`config.mk`:
```
export PLATFORM = asap7
export DESIGN_NAME = pc_fetch_unit
export DESIGN_NICKNAME = d
export VERILOG_FILES = /design/src/rtl/wisc_pkg.sv /design/src/rtl/pc_reg.sv /design/src/rtl/pc_fetch_unit.sv
export SDC_FILE = /design/constraint.sdc
export NUM_CORES = 1
export LEC_CHECK = 0
export BUFFER_PORTS_ARGS = -buffer_cell BUFx2_ASAP7_75t_R
export CAP_MARGIN = 20
export CORE_ASPECT_RATIO = 1.2
export CORE_MARGIN = 2
export CORE_UTILIZATION = 55
export CORNER = BC
export CTS_BUF_LIST = BUFx8_ASAP7_75t_R
export CTS_CLUSTER_DIAMETER = 5
export DETAILED_ROUTE_END_ITERATION = 6
export PLACE_DENSITY = 0.86
export SYNTH_ARGS = -nofsm -noshare
export SYNTH_HDL_FRONTEND = slang
export SYNTH_SLANG_ARGS = --single-unit
export TNS_END_PERCENT = 5
```
`constraint.sdc`:
```
# times in ps, capacitances in fF
create_clock -name clk -period 410 [get_ports clk]
set_clock_uncertainty 5 [all_clocks]
set_input_delay 41 -clock clk [delete_from_list [all_inputs] [get_ports clk]]
set_output_delay 41 -clock clk [all_outputs]
set_load 1 [all_outputs]
```
`src/rtl/wisc_pkg.sv`:
```
// Shared WISC core definitions: address/instruction widths, reset PC,
// HLT opcode and the fetch FSM state type.
package wisc_pkg;

    localparam int unsigned        ADDR_W   = 16;
    localparam int unsigned        INSTR_W  = 16;
    localparam logic [ADDR_W-1:0]  RESET_PC = 16'h0000;
    localparam logic [3:0]         OPC_HLT  = 4'hF;

    typedef enum logic [1:0] {
        FETCH,
        WAIT,
        HALT
    } fetch_state_t;

endpackage

```
`src/rtl/pc_reg.sv`:
```
// Loadable PC register: async reset to RESET_PC, load has priority over
// the sequential increment.
module pc_reg #(
    parameter int unsigned       ADDR_W   = wisc_pkg::ADDR_W,
    parameter logic [ADDR_W-1:0] RESET_PC = wisc_pkg::RESET_PC,
    parameter int unsigned       PC_INC   = 2
) (
    input  logic              clk,
    input  logic              rst,
    input  logic              load,
    input  logic              inc,
    input  logic [ADDR_W-1:0] load_val,
    output logic [ADDR_W-1:0] q
);

    always_ff @(posedge clk or posedge rst) begin
        if (rst) begin
            q <= RESET_PC;
        end else if (load) begin
            q <= load_val;
        end else if (inc) begin
            q <= q + ADDR_W'(PC_INC);
        end
    end

endmodule

```
`src/rtl/pc_fetch_unit.sv`:
```
// WISC fetch unit: owns the PC, runs the imem req/ready handshake and feeds decode.
// Optional perf counters enabled by defining FETCH_PERF_CNT_EN.
module pc_fetch_unit #(
    parameter int unsigned       ADDR_W   = wisc_pkg::ADDR_W,
    parameter logic [ADDR_W-1:0] RESET_PC = wisc_pkg::RESET_PC,
    parameter int unsigned       PC_INC   = 2
) (
    input  logic                         clk,
    input  logic                         rst,
    input  logic                         stall_i,
    input  logic                         redirect_i,
    input  logic [ADDR_W-1:0]            redirect_pc_i,
    input  logic                         halt_i,
    output logic                         imem_req_o,
    output logic [ADDR_W-1:0]            imem_addr_o,
    input  logic                         imem_ready_i,
    input  logic [wisc_pkg::INSTR_W-1:0] imem_data_i,
    output logic [ADDR_W-1:0]            pc_o,
    output logic [ADDR_W-1:0]            pc_next_o,
    output logic [wisc_pkg::INSTR_W-1:0] instr_o,
    output logic                         instr_valid_o,
    output logic                         halted_o
`ifdef FETCH_PERF_CNT_EN
    ,
    output logic [15:0]                  fetch_cnt_o,
    output logic [15:0]                  stall_cnt_o
`endif
);

    import wisc_pkg::*;

    fetch_state_t      state, state_nxt;
    logic [ADDR_W-1:0] fetch_pc;
    logic [ADDR_W-1:0] addr_q;
    logic              squash, squash_nxt;
    logic              hold;
    logic              issue;
    logic              capture;
    logic              go_halt;
    logic              redirect_ok;

    assign hold        = instr_valid_o && stall_i;
    assign redirect_ok = redirect_i && (state != HALT);

    pc_reg #(
        .ADDR_W   (ADDR_W),
        .RESET_PC (RESET_PC),
        .PC_INC   (PC_INC)
    ) u_fetch_pc (
        .clk      (clk),
        .rst      (rst),
        .load     (redirect_ok),
        .inc      (capture),
        .load_val (redirect_pc_i),
        .q        (fetch_pc)
    );

    always_comb begin
        state_nxt  = state;
        squash_nxt = squash;
        issue      = 1'b0;
        capture    = 1'b0;
        go_halt    = 1'b0;
        case (state)
            FETCH: begin
                if (halt_i && instr_valid_o && !redirect_i) begin
                    go_halt   = 1'b1;
                    state_nxt = HALT;
                end else if ((!instr_valid_o || !stall_i) && !halt_i && !redirect_i) begin
                    issue     = 1'b1;
                    state_nxt = WAIT;
                end
            end
            WAIT: begin
                // A ready coinciding with redirect retires the old request, so no squash is owed.
                if (redirect_i) begin
                    if (imem_ready_i) begin
                        squash_nxt = 1'b0;
                        state_nxt  = FETCH;
                    end else begin
                        squash_nxt = 1'b1;
                    end
                end else if (halt_i && instr_valid_o) begin
                    go_halt   = 1'b1;
                    state_nxt = HALT;
                end else if (imem_ready_i && !hold) begin
                    capture    = !squash;
                    squash_nxt = 1'b0;
                    state_nxt  = FETCH;
                end
            end
            HALT: begin
                state_nxt = HALT;
            end
            default: begin
                state_nxt = FETCH;
            end
        endcase
    end

    always_ff @(posedge clk or posedge rst) begin
        if (rst) begin
            state         <= FETCH;
            squash        <= 1'b0;
            addr_q        <= RESET_PC;
            pc_o          <= RESET_PC;
            instr_o       <= '0;
            instr_valid_o <= 1'b0;
        end else begin
            state  <= state_nxt;
            squash <= squash_nxt;
            if (issue) begin
                addr_q <= fetch_pc;
            end
            if (capture) begin
                instr_o       <= imem_data_i;
                pc_o          <= addr_q;
                instr_valid_o <= 1'b1;
            end else if (redirect_ok || go_halt || !stall_i) begin
                instr_valid_o <= 1'b0;
            end
        end
    end

    assign imem_req_o  = (state == WAIT);
    assign imem_addr_o = addr_q;
    assign halted_o    = (state == HALT);
    assign pc_next_o   = pc_o + ADDR_W'(PC_INC);

`ifdef FETCH_PERF_CNT_EN
    always_ff @(posedge clk or posedge rst) begin
        if (rst) begin
            fetch_cnt_o <= '0;
            stall_cnt_o <= '0;
        end else if (state != HALT) begin
            if (capture && (fetch_cnt_o != '1)) begin
                fetch_cnt_o <= fetch_cnt_o + 16'd1;
            end
            if (hold && (stall_cnt_o != '1)) begin
                stall_cnt_o <= stall_cnt_o + 16'd1;
            end
        end
    end
`endif

endmodule

```
* Word-level counts from Yosys, hierarchy flattened *
Cells that the tools add are included.

word-level totals
  register bits = 68
  bits of input ports = 38
  output and inout port bits = 67

operators by class
  $add $sub $neg = 2
  equal/unequal tests = 7
  multiplexer cells = 26
  reduce and logical (&&, ||, !) cells = 22

operators with widths
  kind                                                   number
  adder 16 x 2 -> 16 bit, second input constant          2
  2-to-1 mux 16 bit                                      2
  2-to-1 mux 1 bit                                       16
  2-to-1 mux 2 bit                                       6
  logical AND 1 bit                                      7
  zero test 1 bit                                        6
  one-hot mux 2 bit (3 select lines)                     1
  AND reduction 3 bit                                    2
  nonzero test 2 bit                                     3
  inequality test 2 bit, second input constant           2
  inequality test 4 x 2 -> 1 bit, second input constant  1
  logical OR 1 bit                                       3
  inequality test 3 x 2 -> 1 bit, second input constant  1
  inequality test 3 bit, second input constant           1
  equality test 2 x 1 -> 1 bit, second input constant    1
  equality test 2 bit, second input constant             1
  zero test 2 bit                                        1
  one-hot mux 1 bit (2 select lines)                     1

* Depth between registers and ports, before layout *
  depth after elaboration = 9
  gate-level depth with buffers = 7
  gate-level depth less buffers = 5

* Hierarchy *
A second synthesis with hierarchy kept.

unflattened totals
  cells, all modules = 379
  area total of the unflattened synthesis = 53.144 um2

modules (own cells, without submodules)
  module         times used  cells an instance  area an instance (um2)  seq. area each (um2)
  pc_fetch_unit  1           276                39.060                  19.712
  pc_reg         1           103                14.084                  6.065

* Worst setup path before layout *
OpenSTA, ideal clock, no wires.

  path kind = reg2out
  start point = reg pc_o[1]
  end point = out pc_next_o[15]
  arrival = 201.4 ps
  setup slack = 162.6 ps
  cell stages (with the launch flop) = 6
  path buffers = 0
  path through = DFFASRHQNx1 OR5x1 OR5x1 OR5x1 NOR2x1 XNOR2x1

on the way
  cells in the longest elaborated chain, start to end = 1

RTL lines
  element                 line                  text
  start, declared         pc_fetch_unit.sv:18   output logic [ADDR_W-1:0] pc_o,
  start signal, assigned  pc_fetch_unit.sv:117  pc_o <= addr_q;
  adder 16 x 2 -> 16 bit  pc_fetch_unit.sv:128  assign pc_next_o = pc_o + ADDR_W'(PC_INC);
  end, declared           pc_fetch_unit.sv:19   output logic [ADDR_W-1:0] pc_next_o,

Every way passes these cells.

* Worst setup path in the final report *
Ends and elaborated chain as after synthesis.

==> impl_metrics.json <==
{
  "status": "completed",
  "gp_congestion": 0.538,
  "start_util_pct": 57.6,
  "fp.dieArea_um2": 189,
  "root_buffer": "BUFx8",
  "wirelength_m2_um": 360,
  "fmax_ghz": 3.21,
  "num_rows": 38,
  "yosysWarnings": 1,
  "cts.sinks": 68,
  "crit_fanout": 5,
  "finalCritPeriodShare_pct": 76.0,
  "fin_crit_ps": 311,
  "hold_class": "in -> reg",
  "grtUsageTotal_pct": 7.21,
  "clock_power_share_pct": 16.7,
  "cts_tree": "built",
  "switchingPower_uw": 387,
  "synth_cells": 369,
  "final_util_pct": 72.6,
  "power_density_nw_per_um2": 18200,
  "p_int_uw": 808,
  "antenna_cells": 0,
  "pin_count": 105,
  "post-route-drc-count": 0,
  "viasPerCell": 6.11,
  "h-tree-depth": 3,
  "finalPower_uw": 1190,
  "setup_tns_ps": 0,
  "setup_violations": 0,
  "grt_first_pass_wirelength_um": 1760,
  "required_ps": 364,
  "path_clk_slew_ps": 11,
  "cap_violations": 0,
  "die_w_um": 12.9,
  "sw_frac_of_total_pct": 32.4,
  "vias": 3738,
  "place_hpwl_um": 852,
  "grt_setup_unrepaired": "false",
  "ant_nets": 0,
  "maxSlewHeadroom_pct": 29.1,
  "drt_first_pass_iters": 4,
  "clk_latency_ps": 39,
  "ctsResizeCount": 0,
  "nets": 571,
  "grt_max_degree": 69,
  "yosysSeqAreaShare_pct": 49.6,
  "peakVddDrop_mv": 5.84,
  "wl_m3_um": 521,
  "cts_inserted_buffers": 9,
  "p_leak_uw": 0.0323,
  "clockBufferDepth": 2,
  "core_area_um2": 90.3,
  "routed_wl_um": 1080,
  "p_seq_share_pct": 39.0,
  "ctsHoldBuffers": 0,
  "dr_wl_m4_um": 122,
  "syn_area_um2": 52.0,
  "area_growth_pct": 26.1,
  "grt_pass1_vias": 3584,
  "die_h_um": 14.6,
  "worst_pin_slew_ps": 227,
  "grt.overflow.total": 0,
  "cts_setup_buffers": 0,
  "placed_cells": 598,
  "combPwrFrac_pct": 44.3,
  "drt-wirelength-per-cell_um": 1.77,
  "final_hold_viol_count": 0,
  "first_iter_violations": 70,
  "avgSynthCellArea_um2": 0.141,
  "cp-start-kind": "register",
  "crit_type": "reg -> out",
  "final_cells": 612,
  "ys_ff_latch": 68,
  "port_buffers": 104,
  "synth_cell_types": 34,
  "drive_above_1_share_pct": 40.5,
  "drv_slew": 0,
  "critPathArrivalTime_ps": 265,
  "endpoint_kind": "primary output"
}
through the flow:
stage	worst slack, ps	cell area [µm²]	hold slack, ps
global route	90.9	65.5	7.71
detailed placement	141	63.6	42.6
finish	98.5	65.5	9.33
floorplan	163	54.9	38.9
global placement	143	63.6	41.4
CTS	97.9	65.5	8.56
critical path, stage by stage, from the launching register on:
cell and delay, ps:
DFFASRHQNx1 52, OR5x1 42, OR5x1 45, OR5x1 41
NOR2x1 13, XNOR2x1 16, BUFx2 15
per-layer routing:
metal  vias to the layer above  share of wire [%]  GRT usage (%)
M1                        1438                  -              -
M2                        2010                 33           14.6
M3                         226                 48           14.1
M4                          64                 11           3.61
M5                           0                7.1           3.32
M6                           0                  0              0
M7                           -                  0              0
final timing paths:
kind                                  startpoint               to  slack [ps]  cells after the start
worst max-delay path                     pc_o[1]    pc_next_o[15]          99                      6
worst min-delay path            redirect_pc_i[0]  u_fetch_pc.q[0]           9                      2
worst max register to register          state[0]  u_fetch_pc.q[2]         122                      5
worst min register to register    imem_addr_o[5]          pc_o[5]          41                      2
max in group asynchronous                    rst  imem_addr_o[11]         310                      2
min in group asynchronous                    rst      instr_o[13]          45                      2
kinds of logic (layout without fill, tap and decap cells):
| group | count (synthesis) | after routing | synth area share (%) |
|---|---|---|---|
| xor gates and xnor gates | 14 | 14 | 4.43 |
| buffers and inverters | 91 | 191 | 8.75 |
| other | 1 | 68 | 0.0842 |
| and+or+nand+nor | 102 | 102 | 17.8 |
| DFF | 68 | 68 | 49.6 |
| AOI/OAI and AO/OA | 93 | 93 | 19.3 |
power by group through the flow:
stage | Sequential, µW | Clock [µW] | Combinational (µW)
3_3_place_gp | 467 | 0 | 529
3_5_place_dp | 471 | 0 | 537
2_1_floorplan | 460 | 0 | 353
5_1_grt | 472 | 210 | 563
4_1_cts | 465 | 202 | 539
6_report | 465 | 200 | 529
placed cells by master, fill, tap and decap left out, drive strengths merged:
master,Yosys,final
BUF,18,114
DFFASRHQN,68,68
NAND2,38,38
AO221,3,3
XNOR2,13,13
OA21,47,47
AND3,5,5
OA211,3,3
OR3,10,10
AO32,6,6
AND5,2,2
OR2,23,23
TIEHI,1,68
NOR2,5,5
OA222,1,1
AOI221,1,1
INV,73,77
OA31,1,1
AO22,1,1
AO222,1,1
AND4,1,1
AOI211,2,2
OAI21,5,5
XOR2,1,1
AO21,22,22
OR5,4,4
AND2,10,10
OR4,4,4
cell type report:
cell class | count | area, µm²
Tap cell | 76 | 2.22
Clock inverter | 4 | 0.233
Multi-Input combinational cell | 209 | 21.8
Tie cell | 68 | 2.97
Clock buffer | 10 | 1.75
Fill cell | 478 | 24.8
Inverter | 73 | 3.22
Sequential cell | 68 | 25.8
Timing Repair Buffer | 104 | 7.58
Yosys cell counts, drive strengths merged:
| library cell | n | area share [%] |
|---|---|---|
| OR4 | 4 | 0.79 |
| AO221 | 3 | 0.84 |
| AO21 | 22 | 3.7 |
| AO22 | 1 | 0.25 |
| OR3 | 10 | 1.8 |
| OA211 | 3 | 0.67 |
| OR2 | 23 | 3.9 |
| AND5 | 2 | 0.45 |
| DFFASRHQN | 68 | 50 |
| NOR2 | 5 | 0.84 |
| OAI21 | 5 | 1.1 |
| AO222 | 1 | 0.34 |
| XOR2 | 1 | 0.31 |
| NAND2 | 38 | 6.4 |
| XNOR2 | 13 | 4.1 |
| BUF | 18 | 2.6 |
| OA222 | 1 | 0.34 |
| AOI221 | 1 | 0.39 |
| AND4 | 1 | 0.20 |
| TIEHI | 1 | 0.084 |
| OA21 | 47 | 9.2 |
| AND2 | 10 | 1.7 |
| AOI211 | 2 | 0.67 |
| OA31 | 1 | 0.42 |
| AND3 | 5 | 0.84 |
| AO32 | 6 | 1.3 |
| INV | 73 | 6.2 |
| OR5 | 4 | 0.90 |
state kept, by name, indices dropped and copies added (netlist names):
signal / cells
instr_o: 16
state: 2
instr_valid_o: 1
squash: 1
u_fetch_pc.q: 16
imem_addr_o: 16
pc_o: 16
Power figures use the tool's default switching activity.
